<file path="src/rtl/ram_timing_pkg.sv">
// Shared types and timing defaults for the DRAM refresh/access arbiter.
// One-hot state encoding and a helper that sizes the phase timer.
package ram_timing_pkg;

    typedef enum logic [6:0] {
        S_IDLE     = 7'b0000001,
        S_ACC_RAS  = 7'b0000010,
        S_ACC_CAS  = 7'b0000100,
        S_ACC_HOLD = 7'b0001000,
        S_REF_CAS  = 7'b0010000,
        S_REF_RAS  = 7'b0100000,
        S_PRE      = 7'b1000000
    } state_e;

    localparam int TRCD_DEF = 2;
    localparam int TCAS_DEF = 2;
    localparam int TRAS_DEF = 4;
    localparam int TRP_DEF  = 2;

    // Width needed to hold the longest phase count minus one.
    function automatic int TMR_W(input int a, input int b,
                                 input int c, input int d);
        int m;
        m = a;
        if (b > m) m = b;
        if (c > m) m = c;
        if (d > m) m = d;
        return (m < 2) ? 1 : $clog2(m + 1);
    endfunction

endpackage

</file>
<file path="src/rtl/ram_phase_timer.sv">
// Loadable saturating down-counter that times each DRAM phase.
// zero_o marks the final cycle of a phase; last_o marks the one before it.
module ram_phase_timer #(
    parameter int W = 2
) (
    input  logic         clk_i,
    input  logic         rst_i,
    input  logic         load_i,
    input  logic [W-1:0] value_i,
    output logic         zero_o,
    output logic         last_o
);

    logic [W-1:0] cnt_q;

    // Load on phase entry, otherwise count down and stick at zero.
    always_ff @(posedge clk_i) begin
        if (rst_i) begin
            cnt_q <= '0;
        end else if (load_i) begin
            cnt_q <= value_i;
        end else if (cnt_q != '0) begin
            cnt_q <= cnt_q - 1'b1;
        end
    end

    assign zero_o = (cnt_q == '0);
    assign last_o = (cnt_q == W'(1));

endmodule

</file>
<file path="src/rtl/ram_refresh_arbiter.sv">
// Shares the DRAM array between CPU bus cycles and CBR refresh.
// Every DRAM pin and handshake output comes straight from a flop.
module ram_refresh_arbiter
    import ram_timing_pkg::*;
#(
    parameter int TRCD = TRCD_DEF,
    parameter int TCAS = TCAS_DEF,
    parameter int TRAS = TRAS_DEF,
    parameter int TRP  = TRP_DEF
) (
    input  logic FCLK,
    input  logic RST,
    input  logic CACT,
    input  logic RAMCS,
    input  logic RAMWR,
    input  logic RefReq,
    input  logic RefUrgent,
    output logic RefAck,
    output logic RAMReady,
    output logic RASEL,
    output logic nRAS,
    output logic nCAS,
    output logic nWE
);

    localparam int W = TMR_W(TRCD, TCAS, TRAS, TRP);

    state_e       state_q, state_d;
    logic         load;
    logic [W-1:0] load_val;
    logic         tmr_zero;
    logic         tmr_last;
    logic         ready_d;
    logic         wr_q;
    logic         ras_n_q, cas_n_q, we_n_q, rasel_q;
    logic         ack_q, ready_q;

    ram_phase_timer #(.W(W)) u_timer (
        .clk_i   (FCLK),
        .rst_i   (RST),
        .load_i  (load),
        .value_i (load_val),
        .zero_o  (tmr_zero),
        .last_o  (tmr_last)
    );

    // Arbitration and phase sequencing; timer reloads on every state change.
    always_comb begin
        state_d  = state_q;
        load     = 1'b0;
        load_val = '0;
        ready_d  = 1'b0;
        unique case (state_q)
            S_IDLE: begin
                if (RefUrgent)
                    state_d = S_REF_CAS;
                else if (CACT && RAMCS)
                    state_d = S_ACC_RAS;
                else if (RefReq && !CACT)
                    state_d = S_REF_CAS;
            end
            S_ACC_RAS: begin
                if (!CACT)
                    state_d = S_PRE;
                else if (tmr_zero)
                    state_d = S_ACC_CAS;
            end
            S_ACC_CAS: begin
                if (!CACT)
                    state_d = S_PRE;
                else if (tmr_zero)
                    state_d = S_ACC_HOLD;
            end
            S_ACC_HOLD: begin
                if (!CACT)
                    state_d = S_PRE;
            end
            S_REF_CAS: state_d = S_REF_RAS;
            S_REF_RAS: begin
                if (tmr_zero)
                    state_d = S_PRE;
            end
            S_PRE: begin
                if (tmr_zero)
                    state_d = S_IDLE;
            end
            default: state_d = S_IDLE;
        endcase
        load = (state_d != state_q);
        unique case (state_d)
            S_ACC_RAS: load_val = W'(TRCD - 1);
            S_ACC_CAS: load_val = W'(TCAS - 1);
            S_REF_RAS: load_val = W'(TRAS - 1);
            S_PRE:     load_val = W'(TRP - 1);
            default:   load_val = '0;
        endcase
        if (state_d == S_ACC_CAS)
            ready_d = load ? (TCAS == 1) : tmr_last;
    end

    // State and pin registers; pins are decoded from the next state.
    always_ff @(posedge FCLK) begin
        if (RST) begin
            state_q <= S_IDLE;
            wr_q    <= 1'b0;
            ras_n_q <= 1'b1;
            cas_n_q <= 1'b1;
            we_n_q  <= 1'b1;
            rasel_q <= 1'b1;
            ack_q   <= 1'b0;
            ready_q <= 1'b0;
        end else begin
            state_q <= state_d;
            if (state_q == S_IDLE && state_d == S_ACC_RAS)
                wr_q <= RAMWR;
            ras_n_q <= !(state_d inside {S_ACC_RAS, S_ACC_CAS,
                                         S_ACC_HOLD, S_REF_RAS});
            cas_n_q <= !(state_d inside {S_ACC_CAS, S_ACC_HOLD,
                                         S_REF_CAS, S_REF_RAS});
            we_n_q  <= !((state_d inside {S_ACC_CAS, S_ACC_HOLD}) && wr_q);
            rasel_q <= !(state_d inside {S_ACC_CAS, S_ACC_HOLD});
            ack_q   <= (state_q == S_REF_CAS) && (state_d == S_REF_RAS);
            ready_q <= ready_d;
        end
    end

    assign nRAS     = ras_n_q;
    assign nCAS     = cas_n_q;
    assign nWE      = we_n_q;
    assign RASEL    = rasel_q;
    assign RefAck   = ack_q;
    assign RAMReady = ready_q;

endmodule
</file>
<file path="config.mk">
export PLATFORM = ihp-sg13g2
export DESIGN_NAME = ram_refresh_arbiter
export DESIGN_NICKNAME = d
export VERILOG_FILES = /design/src/rtl/ram_timing_pkg.sv /design/src/rtl/ram_phase_timer.sv /design/src/rtl/ram_refresh_arbiter.sv
export SDC_FILE = /design/constraint.sdc
export NUM_CORES = 1
export LEC_CHECK = 0
export ABC_AREA = 1
export BUFFER_PORTS_ARGS = -buffer_cell sg13g2_buf_2
export CAP_MARGIN = 20
export CORE_MARGIN = 22
export CORE_UTILIZATION = 45
export DETAILED_ROUTE_END_ITERATION = 7
export SYNTH_ARGS = -nofsm -noshare
export SYNTH_HDL_FRONTEND = slang
export SYNTH_SLANG_ARGS = --single-unit
export TNS_END_PERCENT = 10
</file>
<file path="constraint.sdc">
create_clock -name FCLK -period 2.5 [get_ports FCLK]
set_clock_uncertainty 0.05 [all_clocks]
set_input_delay 0.25 -clock FCLK [delete_from_list [all_inputs] [get_ports FCLK]]
set_output_delay 0.25 -clock FCLK [all_outputs]
set_load 0.01 [all_outputs]
</file>
==> summary.txt, run 1 <==
================================================================================
Compound-Gate Fraction of Synth Area ..............................      0.04730
Power per cell area ............................................... 281.5 nW/um2
Critical setup path kind ..........................................      reg2reg
Starting DRC count in detailed routing ............................           56
Worst supply voltage drop on vdd ..................................      1923 uV
Number of cells on the worst reg-to-reg path ......................           11
Port Buffer Count .................................................           12
DR vias ...........................................................         1003
Distinct cell type count after synthesis ..........................           22
Total congestion overflow .........................................            0
Overall die height ................................................     109.3 um
Minimum clock period ..............................................     1.489 ns
Final routed DRC violation total ..................................            0
Max-cap violation count ...........................................            0
Synth Register Bits ...............................................           17
Clock tree sinks ..................................................           17
Number of hold-repair buffers added at the cts stage ..............            0
Arrival @ worst endpoint ..........................................      1.50 ns
Total number of yosys warnings ....................................            1
Worst hold endpoint ............................................... state_q[6]$_SDFF_PP0_
Final-report max-slew violation count .............................            0
Wire length of the first global-routing pass ......................      5925 um
Number of H-tree levels ...........................................            2
Biggest area contributors in the synthesized netlist .............. sg13g2_dfrbpq_1, sg13g2_nor2_1, sg13g2_nand2_1
Hold violation count in the final report ..........................            0
Count of placed standard cells including taps .....................          176
Finished Layout Cells .............................................          184
Sequential element share of the synthesized area ..................       0.4342
Die Span X ........................................................     109.3 um
Synthesis-to-layout area growth ...................................       14.95%
Share of synthesized area spent on multiplexers ...................            0
Cell-by-cell trace of the critical path ........................... nor2_2, nand3_1, nor2_2, nor2_1, nand2_1, nand2_1, xnor2_1, inv_2, nand3_1, nand2_1, nor2_1
Placer congestion estimate ........................................       0.4837
Instance area after placement .....................................     2143 um2
Final core utilization ............................................       0.5294
Antenna fix cells .................................................            0
Antenna violations before repair ..................................            0
Number of buffers on the longest clock path .......................            2
DRT antenna net count .............................................            0
Worst hold slack across all endpoints .............................    0.1286 ns
Die Area ..........................................................    11940 um2
Number of filler cells placed in the layout .......................          266
CTS Root Cell ..................................................... sg13g2_buf_2
Quantity of gates resized following cts ...........................            0
Number of setup violations in the final report ....................            0
Xor-xnor portion of the synthesized cell area .....................      0.01514
Worst-case headroom to the max-slew limit .........................       0.8372
Outcome ...........................................................    completed
Placement Rows ....................................................           17
Routed wire length ................................................      3443 um
Slew at the pin closest to its max-slew limit .....................    0.4083 ns
Clk pin slew, worst setup/hold paths ..............................      0.06 ns
Area of the core ..................................................     4164 um2
# IOs .............................................................           13
Initial core utilization ..........................................       0.4606
Number of max-fanout violations in the final report ...............            0
Average size of a mapped cell .....................................    12.96 um2
Clock insertion delay at the later pin of the skew report .........      0.19 ns
Slowest-stage cell, CP ............................................ sg13g2_nand3_1
GR Util All Layers ................................................      0.04455
Half-perimeter wire length of the detailed placement result .......      2899 um
Ratio of final minimum period to clock period .....................       0.5955
Number of global-route vias before repair .........................         1011
RSZ-0062 raised after global routing ..............................        false
Post-synthesis cell area ..........................................     1918 um2
Startpoint of the most critical register-to-register path ......... state_q[3]$_SDFF_PP0_
Synthesized instance count ........................................          148
Final cell area excluding filler cells ............................     2205 um2
Most common cell type on the critical path ........................ sg13g2_nand2_1
DR WL/cell ........................................................     18.71 um
Net total in the final layout .....................................          190
P_leak ............................................................     126.2 nW
Startpoint type of the worst setup path ...........................    flip-flop
Longest individual stage delay on the worst path ..................      0.23 ns
CP Capture Type ...................................................    flip-flop
Hold WC Path Type .................................................       in2reg
Post-CTS setup-driven buffer insertion count ......................            0
CP max FO .........................................................            5
Req. time, crit path ..............................................      2.52 ns
Top cell type by total area after synthesis ....................... sg13g2_dfrbpq_1
CTS tree ..........................................................        built
Fmax achieved .....................................................   0.6717 GHz
Number of buffers created by CTS ..................................            5
Hold Path Stages ..................................................            2
Origin of the worst min-delay path ................................          RST
Proportion of layout cells with a drive suffix above 1 ............       0.1793
Main combinational cell family by area after synthesis ............ simple AND/OR/NAND/NOR gates
Number of tapcells ................................................            0
Fin Setup TNS .....................................................         0 ns
Endpoint of the worst-slack reg-to-reg timing path ................ u_timer.cnt_q[1]$_SDFFE_PP0P_
Number of iterations in the first detailed-routing pass ...........            4
Via count normalized by instance count ............................        5.451
Area fraction in and, or, nand and nor cells after synthesis ......       0.4456
Reg2Reg Setup Slack ...............................................      1.01 ns
Maximum number of pins on one net before global-route repair ......            9
Fraction of synthesized cell area taken by the top area cell type .       0.4342
================================================================================
## metrics by stage
step,total power [mW],setup WS (ns)
2_1_floorplan,0.4917,1.242
3_3_place_gp,0.5209,1.051
3_5_place_dp,0.5223,0.9424
4_1_cts,0.6264,1.001
5_1_grt,0.6560,0.8148
6_report,0.6206,1.011
## power by group
part           internal [mW]  switching [mW]  total [mW]
registers              0.382          0.0107       0.393
clock network         0.0432          0.0600       0.103
logic                 0.0448          0.0796       0.124
## synth_stat cells (all sizes together)
| master | n |
|---|---|
| inv | 17 |
| and3 | 1 |
| nand2 | 29 |
| a21oi | 8 |
| nor2 | 36 |
| dfrbpq | 17 |
| xnor2 | 2 |
| nor4 | 1 |
| nand2b | 2 |
| buf | 1 |
| nand4 | 1 |
| nand3 | 17 |
| o21ai | 2 |
| nor2b | 4 |
| tiehi | 1 |
| and2 | 1 |
| nor3 | 8 |
## cell usage in the layout (no fill, tap or decap), types with 6 or more instances in the layout
master,count
sg13g2_nor2_2,8
sg13g2_dfrbpq_1,17
sg13g2_tiehi,17
sg13g2_nor2_1,28
sg13g2_nor3_1,6
sg13g2_nand2_1,27
sg13g2_inv_1,18
sg13g2_buf_2,17
sg13g2_a21oi_1,8
sg13g2_nand3_1,17
## routing by layer
layer	routed length [um]	up-vias	global-route usage
Metal4	153	0	0.002007
Metal3	1559	29	0.06871
Metal5	0	-	0
Metal1	-	535	-
Metal2	1729	439	0.1136
## state kept, by name, indices dropped and copies added (netlist names)
name,cells
RAMReady,1
RASEL,1
RefAck,1
nCAS,1
nRAS,1
nWE,1
state_q,7
u_timer.cnt_q,3
wr_q,1
## cell type report
class,instances,area (um2),area share
Clock inverter,3,16.33,0.007407
Multi-Input combinational cell,112,974.3,0.4420
Tie cell,17,123.4,0.05597
Inverter,17,96.16,0.04362
Sequential cell,17,832.8,0.3778
Timing Repair Buffer,13,116.1,0.05267
Clock buffer,5,45.36,0.02058
## kinds of logic (layout without fill, tap and decap cells)
logic type                count (synthesis)  count (layout)
and+or+nand+nor                         100             100
other                                     1              17
AOI/OAI and AO/OA                        10              10
buffers and inverters                    18              38
xor gates and xnor gates                  2               2
DFF                                      17              17
## how the worst max path moves through the flow
stage / slack [ns] / endpoint / cells after the start / start
after floorplan: 1.24 / u_timer.cnt_q[0]$_SDFFE_PP0P_ / 10 / state_q[3]$_SDFF_PP0_
after global placement: 1.05 / u_timer.cnt_q[1]$_SDFFE_PP0P_ / 11 / state_q[1]$_SDFF_PP0_
after detailed placement: 0.94 / u_timer.cnt_q[0]$_SDFFE_PP0P_ / 11 / CACT
after CTS: 1.00 / u_timer.cnt_q[1]$_SDFFE_PP0P_ / 11 / state_q[3]$_SDFF_PP0_
after global routing: 0.81 / u_timer.cnt_q[1]$_SDFFE_PP0P_ / 14 / state_q[2]$_SDFF_PP0_
final: 1.01 / u_timer.cnt_q[1]$_SDFFE_PP0P_ / 11 / state_q[3]$_SDFF_PP0_
## worst max-delay path: cells and delay by family, from the launching register on
kind	cells	cell delay, ns
DFF	1	0.22
xor gates and xnor gates	1	0.17
and+or+nand+nor	9	0.88
buffers and inverters	1	0.06
No activity file was read; power rests on OpenSTA's default activity.
==> inputs of run 2 (changes only) <==
--- a/config.mk
+++ b/config.mk
@@ -11,6 +11,7 @@
 export CORE_MARGIN = 22
 export CORE_UTILIZATION = 45
 export DETAILED_ROUTE_END_ITERATION = 7
+export PLACE_DENSITY = 0.67
 export SYNTH_ARGS = -nofsm -noshare
 export SYNTH_HDL_FRONTEND = slang
 export SYNTH_SLANG_ARGS = --single-unit
==> constraint.sdc (replaced) <==
create_clock -name FCLK -period 1.3 [get_ports FCLK]
set_clock_uncertainty 0.05 [all_clocks]
set_input_delay 0.13 -clock FCLK [delete_from_list [all_inputs] [get_ports FCLK]]
set_output_delay 0.13 -clock FCLK [all_outputs]
set_load 0.01 [all_outputs]
==> summary.txt, run 2 (synthesized netlist as in run 1, its figures left out) <==
==================================================================================
Req. time, crit path ................................................      1.32 ns   -1.20 ns
Number of max-fanout violations in the final report .................            0   unchanged
CP max FO ...........................................................            4   -1
Startpoint type of the worst setup path .............................    flip-flop
Ratio of final minimum period to clock period .......................        1.054   +0.4590
Worst supply voltage drop on vdd ....................................      6455 uV   +240%
Metal4 routed WL ....................................................        73 um   -52%
CTS tree ............................................................        built
Number of H-tree levels .............................................            2   unchanged
Arrival @ worst endpoint ............................................      1.39 ns   -0.11 ns
DRT antenna net count ...............................................            0   unchanged
Hold WC Path Type ...................................................       in2reg
Setup WS post-layout ................................................  -0.07083 ns   -1.082 ns
Overall die height ..................................................     109.3 um   unchanged
Fmax achieved .......................................................   0.7295 GHz   +8.6%
Placer congestion estimate ..........................................       0.4881   +0.91%
Area of the core ....................................................     4164 um2   unchanged
Violated checks ..................................................... negative setup slack
Number of buffers created by CTS ....................................            5   unchanged
Starting DRC count in detailed routing ..............................           78   +39%
Finished Layout Cells ...............................................          223   +21%
Antenna fix cells ...................................................            0   unchanged
Routed wire length ..................................................      3773 um   +9.6%
Final-report max-slew violation count ...............................            0   unchanged
Setup WS pre-CTS ....................................................   -0.1263 ns   -1.069 ns
Logic gate share of total power .....................................        0.255   +0.054
Hold Path Stages ....................................................            2   unchanged
Half-perimeter wire length of the detailed placement result .........      3126 um   +7.8%
Synthesis-to-layout area growth .....................................       33.40%
Clk pin slew, worst setup/hold paths ................................      0.05 ns   about the same
Clk network pwr share ...............................................        0.155   -0.012
Number of buffers on the longest clock path .........................            2   unchanged
Worst hold slack across all endpoints ...............................   0.05188 ns   -0.07667 ns
Port Buffer Count ...................................................           12   unchanged
Final core utilization ..............................................       0.6144   +0.08497
Most used routing layer .............................................       Metal2
Worst-case headroom to the max-slew limit ...........................       0.9308   +0.09369
Metal4 Resource Use GR ..............................................            0   -0.002007
Number of filler cells placed in the layout .........................          260   -2.3%
DR vias .............................................................         1092   +8.9%
Switching portion of total power ....................................       0.2503   +0.008118
Number of cells on the worst reg-to-reg path ........................           11   unchanged
Antenna violations before repair ....................................            0   unchanged
Power per cell area ................................................. 500.0 nW/um2   +78%
Net total in the final layout .......................................          229   +21%
Proportion of layout cells with a drive suffix above 1 ..............       0.2466   +0.06729
Sequential Power Share ..............................................        0.590   -0.043
CTS Root Cell ....................................................... sg13g2_buf_2
Flip-flop count of the largest register, all copies and words added .            7   unchanged
Routed length on Metal3 .............................................      1658 um   +6.4%
CP Capture Type .....................................................    flip-flop
Final routed DRC violation total ....................................            0   unchanged
Switching Power .....................................................     320.2 uW   +110%
Max-cap violation count .............................................            0   unchanged
Maximum number of pins on one net before global-route repair ........            6   -3
Number of iterations in the first detailed-routing pass .............            4   unchanged
Total congestion overflow ...........................................            0   unchanged
Global routing Metal3 resource utilization ..........................      0.07852   +0.009816
Number of tapcells ..................................................            0   unchanged
Minimum clock period ................................................     1.371 ns   -0.1179 ns
Clock tree sinks ....................................................           17   unchanged
Initial core utilization ............................................       0.4606   unchanged
Number of setup violations in the final report ......................            3   +3
RSZ-0062 raised after global routing ................................         true
Internal Power ......................................................     958.7 uW   +100%
Most common library cell in the layout ignoring fill and taps ....... sg13g2_buf_1
Metal2 routed wirelength after detailed routing .....................      2042 um   +18%
Hold violation count in the final report ............................            0   unchanged
Clock insertion delay at the later pin of the skew report ...........      0.19 ns   about the same
Largest reg by FF count .............................................      state_q
# IOs ...............................................................           13   unchanged
Highest-count cells in the layout ignoring fill and taps ............ sg13g2_buf_1, sg13g2_nor2_1, sg13g2_nand2_1, sg13g2_buf_2, sg13g2_inv_1
Number of global-route vias before repair ...........................         1156   +14%
DR WL/cell ..........................................................     16.92 um   -9.6%
Largest regs ........................................................ state_q x7, u_timer.cnt_q x3
Critical setup path kind ............................................      reg2reg
Slew at the pin closest to its max-slew limit .......................    0.1734 ns   -0.2349 ns
Die Area ............................................................    11940 um2   unchanged
Metal2 Resource Use GR ..............................................       0.1216   +0.008029
Total Power Consumption .............................................     1.279 mW   +110%
Via count normalized by instance count ..............................        4.897   -10%
Die Span X ..........................................................     109.3 um   unchanged
Wire length of the first global-routing pass ........................      6494 um   +9.6%
Placement Rows ......................................................           17   unchanged
Count of placed standard cells including taps .......................          211   +20%
Outcome ............................................................. finished, violations left
GR Util All Layers ..................................................      0.04867   +0.004121
P_leak ..............................................................     106.6 nW   -16%
==================================================================================
-- run 2: layer usage --
layer   vias to the layer above  part of all wire
Metal1                      618                 -
Metal2                      462              0.54
Metal3                       12              0.44
Metal4                        0             0.019
Metal5                        -                 0
-- run 2: power groups by stage --
stage          combinational [mW]  clock [mW]  sequential (mW)
2_1_floorplan               0.183           0            0.763
3_3_place_gp                0.291           0            0.760
3_5_place_dp                0.297           0            0.761
4_1_cts                     0.318       0.210            0.752
5_1_grt                     0.363       0.231            0.756
6_report                    0.326       0.198            0.754
-- run 2: through the flow --
step,area [um2],setup TNS (ns)
final,2558,-0.1725
after global routing,2558,-0.8545
after CTS,2529,-0.1119
after detailed placement,2410,-0.3203
after global placement,2410,-0.1730
after floorplan,2034,0
-- run 2: critical path: stages (launching register included) --
cell and delay [ns]:
sg13g2_dfrbpq_1 0.22, sg13g2_nor3_1 0.06, sg13g2_buf_2 0.09, sg13g2_nand2_1 0.05, sg13g2_nand3_1 0.17, sg13g2_nand2_1 0.07, sg13g2_nand2b_1 0.10, sg13g2_nor3_2 0.10
sg13g2_nand3_1 0.13, sg13g2_nor3_1 0.11, sg13g2_nor2_1 0.07, sg13g2_nor2_2 0.04
-- run 2: path summary, 6_finish.rpt --
path,startpoint,endpoint,slack (ns)
worst max-delay path,state_q[4]$_SDFF_PP0_,u_timer.cnt_q[0]$_SDFFE_PP0P_,-0.07
worst min-delay path,RST,state_q[6]$_SDFF_PP0_,0.05
worst max register to register,state_q[4]$_SDFF_PP0_,u_timer.cnt_q[0]$_SDFFE_PP0P_,-0.07
worst min register to register,wr_q$_SDFFE_PP0P_,nWE$_SDFF_PP1_,0.23
-- run 2: cell type report --
| type | instances | area, um2 | share of cell area |
|---|---|---|---|
| clock buffer | 5 | 45.36 | 0.01773 |
| clock inverter | 3 | 16.33 | 0.006383 |
| inverter | 17 | 96.16 | 0.03759 |
| multi-input combinational | 112 | 1020 | 0.3986 |
| sequential | 17 | 841.9 | 0.3291 |
| tie | 17 | 123.4 | 0.04823 |
| timing repair buffer | 52 | 415.5 | 0.1624 |
-- run 2: timing repair --
item                       CTS  global route
resized for setup            9             8
pin swaps                    5             2
setup buffers                4             0
hold buffers                 0             0
setup endpoints to repair    4             8
hold endpoints to repair     0             0
==> inputs of run 3 (changes only) <==
--- a/config.mk
+++ b/config.mk
@@ -11,6 +11,7 @@
 export CORE_MARGIN = 22
 export CORE_UTILIZATION = 45
 export DETAILED_ROUTE_END_ITERATION = 7
+export MAX_ROUTING_LAYER = Metal4
 export PLACE_DENSITY = 0.67
 export SYNTH_ARGS = -nofsm -noshare
 export SYNTH_HDL_FRONTEND = slang
==> summary.txt, run 3 (synthesized netlist as in run 1, its figures left out) <==
==================================================================================
Endpoint of the worst-slack reg-to-reg timing path .................. u_timer.cnt_q[0]$_SDFFE_PP0P_
Fin Setup TNS .......................................................   -0.1831 ns   -0.01060 ns
Worst hold slack across all endpoints ...............................   0.05125 ns   -0.0006349 ns
Highest-count cells in the layout ignoring fill and taps ............ sg13g2_buf_1, sg13g2_nor2_1, sg13g2_nand2_1, sg13g2_buf_2, sg13g2_inv_1
Metal4 routed WL ....................................................        66 um   -9.6%
Number of buffers on the longest clock path .........................            2   unchanged
CP max FO ...........................................................            4   unchanged
Origin of the worst min-delay path ..................................          RST
P_leak ..............................................................     106.6 nW   unchanged
Worst supply voltage drop on vdd ....................................      6479 uV   +0.37%
Number of cells on the worst reg-to-reg path ........................           11   unchanged
Metal2 routed wirelength after detailed routing .....................      2060 um   +0.88%
Placer congestion estimate ..........................................       0.6006   +23%
Routed length on Metal3 .............................................      1641 um   -1.0%
Critical Path Source ................................................ state_q[4]$_SDFF_PP0_
Instance area after placement .......................................     2410 um2   unchanged
Flip-flop count of the largest register, all copies and words added .            7   unchanged
Synthesis-to-layout area growth .....................................       33.40%   unchanged
CTS Root Cell ....................................................... sg13g2_buf_2
Number of H-tree levels .............................................            2   unchanged
Worst-case headroom to the max-slew limit ...........................       0.9308   about the same
Req. time, crit path ................................................      1.32 ns   about the same
Antenna violations before repair ....................................            0   unchanged
Worst hold endpoint ................................................. state_q[6]$_SDFF_PP0_
Die Area ............................................................    11940 um2   unchanged
Number of buffers created by CTS ....................................            5   unchanged
Number of global-route vias before repair ...........................         1170   +1.2%
Max-cap violation count .............................................            0   unchanged
Clk pin slew, worst setup/hold paths ................................      0.06 ns   about the same
Number of max-fanout violations in the final report .................            0   unchanged
CTS tree ............................................................        built
DRT antenna net count ...............................................            0   unchanged
Startpoint of the most critical register-to-register path ........... state_q[4]$_SDFF_PP0_
DR WL/cell ..........................................................     16.90 um   -0.13%
Number of setup violations in the final report ......................            3   unchanged
Hold violation count in the final report ............................            0   unchanged
RSZ-0062 raised after global routing ................................         true
Maximum number of pins on one net before global-route repair ........            6   unchanged
GR Util All Layers ..................................................      0.06807   +0.01940
Critical setup path kind ............................................      reg2reg
Setup WS pre-CTS ....................................................   -0.1263 ns   unchanged
Port Buffer Count ...................................................           12   unchanged
Outcome ............................................................. finished, violations left
# IOs ...............................................................           13   unchanged
Largest regs ........................................................ state_q x7, u_timer.cnt_q x3
Slew at the pin closest to its max-slew limit .......................    0.1734 ns   +0.000007868 ns
Routed wire length ..................................................      3768 um   -0.13%
Via count normalized by instance count ..............................        4.892   about the same
Initial core utilization ............................................       0.4606   unchanged
Total Power Consumption .............................................     1.281 mW   +0.18%
Clock insertion delay at the later pin of the skew report ...........      0.19 ns   about the same
Number of tapcells ..................................................            0   unchanged
Area of the core ....................................................     4164 um2   unchanged
DR vias .............................................................         1091   -0.092%
Number of iterations in the first detailed-routing pass .............            4   unchanged
Starting DRC count in detailed routing ..............................           46   -41%
Overall die height ..................................................     109.3 um   unchanged
Antenna fix cells ...................................................            0   unchanged
Hold WC Path Type ...................................................       in2reg
Largest reg by FF count .............................................      state_q
Ratio of final minimum period to clock period .......................        1.056   +0.001869
Die Span X ..........................................................     109.3 um   unchanged
Wire length of the first global-routing pass ........................      6523 um   +0.45%
Power per cell area ................................................. 500.9 nW/um2   +0.18%
CP Capture Type .....................................................    flip-flop
Most common library cell in the layout ignoring fill and taps ....... sg13g2_buf_1
Total congestion overflow ...........................................            0   unchanged
Startpoint type of the worst setup path .............................    flip-flop
Placement Rows ......................................................           17   unchanged
Setup WS post-layout ................................................  -0.07326 ns   -0.002430 ns
Hold Path Stages ....................................................            2   unchanged
Clock tree sinks ....................................................           17   unchanged
Final-report max-slew violation count ...............................            0   unchanged
Net total in the final layout .......................................          229   unchanged
Final cell area excluding filler cells ..............................     2558 um2   unchanged
Reg2Reg Setup Slack .................................................     -0.07 ns   about the same
Arrival @ worst endpoint ............................................      1.40 ns   about the same
Half-perimeter wire length of the detailed placement result .........      3126 um   unchanged
Final routed DRC violation total ....................................            0   unchanged
Violated checks ..................................................... negative setup slack
Fmax achieved .......................................................   0.7282 GHz   -0.18%
Minimum clock period ................................................     1.373 ns   +0.002430 ns
Proportion of layout cells with a drive suffix above 1 ..............       0.2466   unchanged
==================================================================================
## run 3: metrics by stage
stage	cells	util
2_1_floorplan	164	-
3_3_place_gp	211	0.5786
3_5_place_dp	211	0.5786
4_1_cts	223	0.6074
5_1_grt	223	0.6144
6_report	223	0.6144
## run 3: report_power, final
group / switching (mW) / internal, mW / total (mW)
clock: 0.118 / 0.0832 / 0.201
sequential: 0.0173 / 0.737 / 0.754
combinational: 0.187 / 0.139 / 0.326
## run 3: layout make-up
class	count	area (um2)
Fill cell	260	1606
Sequential cell	17	841.9
Tie cell	17	123.4
Timing Repair Buffer	52	415.5
Inverter	17	96.16
Clock inverter	3	16.33
Multi-Input combinational cell	112	1020
Clock buffer	5	45.36
## run 3: worst max-delay path by stage
stage	to	slack, ns
2_1_floorplan	u_timer.cnt_q[0]$_SDFFE_PP0P_	0.04
3_3_place_gp	u_timer.cnt_q[0]$_SDFFE_PP0P_	-0.08
3_5_place_dp	u_timer.cnt_q[1]$_SDFFE_PP0P_	-0.13
4_1_cts	u_timer.cnt_q[1]$_SDFFE_PP0P_	-0.05
5_1_grt	u_timer.cnt_q[0]$_SDFFE_PP0P_	-0.19
6_report	u_timer.cnt_q[0]$_SDFFE_PP0P_	-0.07
## run 3: critical path, stage by stage (launching register included)
cell             delay, ns
sg13g2_dfrbpq_1       0.22
sg13g2_nor3_1         0.06
sg13g2_buf_2          0.09
sg13g2_nand2_1        0.05
sg13g2_nand3_1        0.17
sg13g2_nand2_1        0.07
sg13g2_nand2b_1       0.10
sg13g2_nor3_2         0.10
sg13g2_nand3_1        0.13
sg13g2_nor3_1         0.11
sg13g2_nor2_1         0.07
sg13g2_nor2_2         0.05
## run 3: per-layer routing
layer	vias up	track usage	share of wire
Metal3	10	0.07882	0.44
Metal5	-	-	0
Metal4	0	0	0.018
Metal1	617	-	-
Metal2	464	0.1216	0.55
## run 3: repair_timing
| item | 4_1_cts | 5_1_grt |
|---|---|---|
| setup buffers | 4 | 0 |
| endpoints found under the setup margin | 4 | 8 |
| resized for setup | 9 | 8 |
| hold buffers | 0 | 0 |
| pin swaps | 5 | 2 |
| hold endpoints to repair | 0 | 0 |
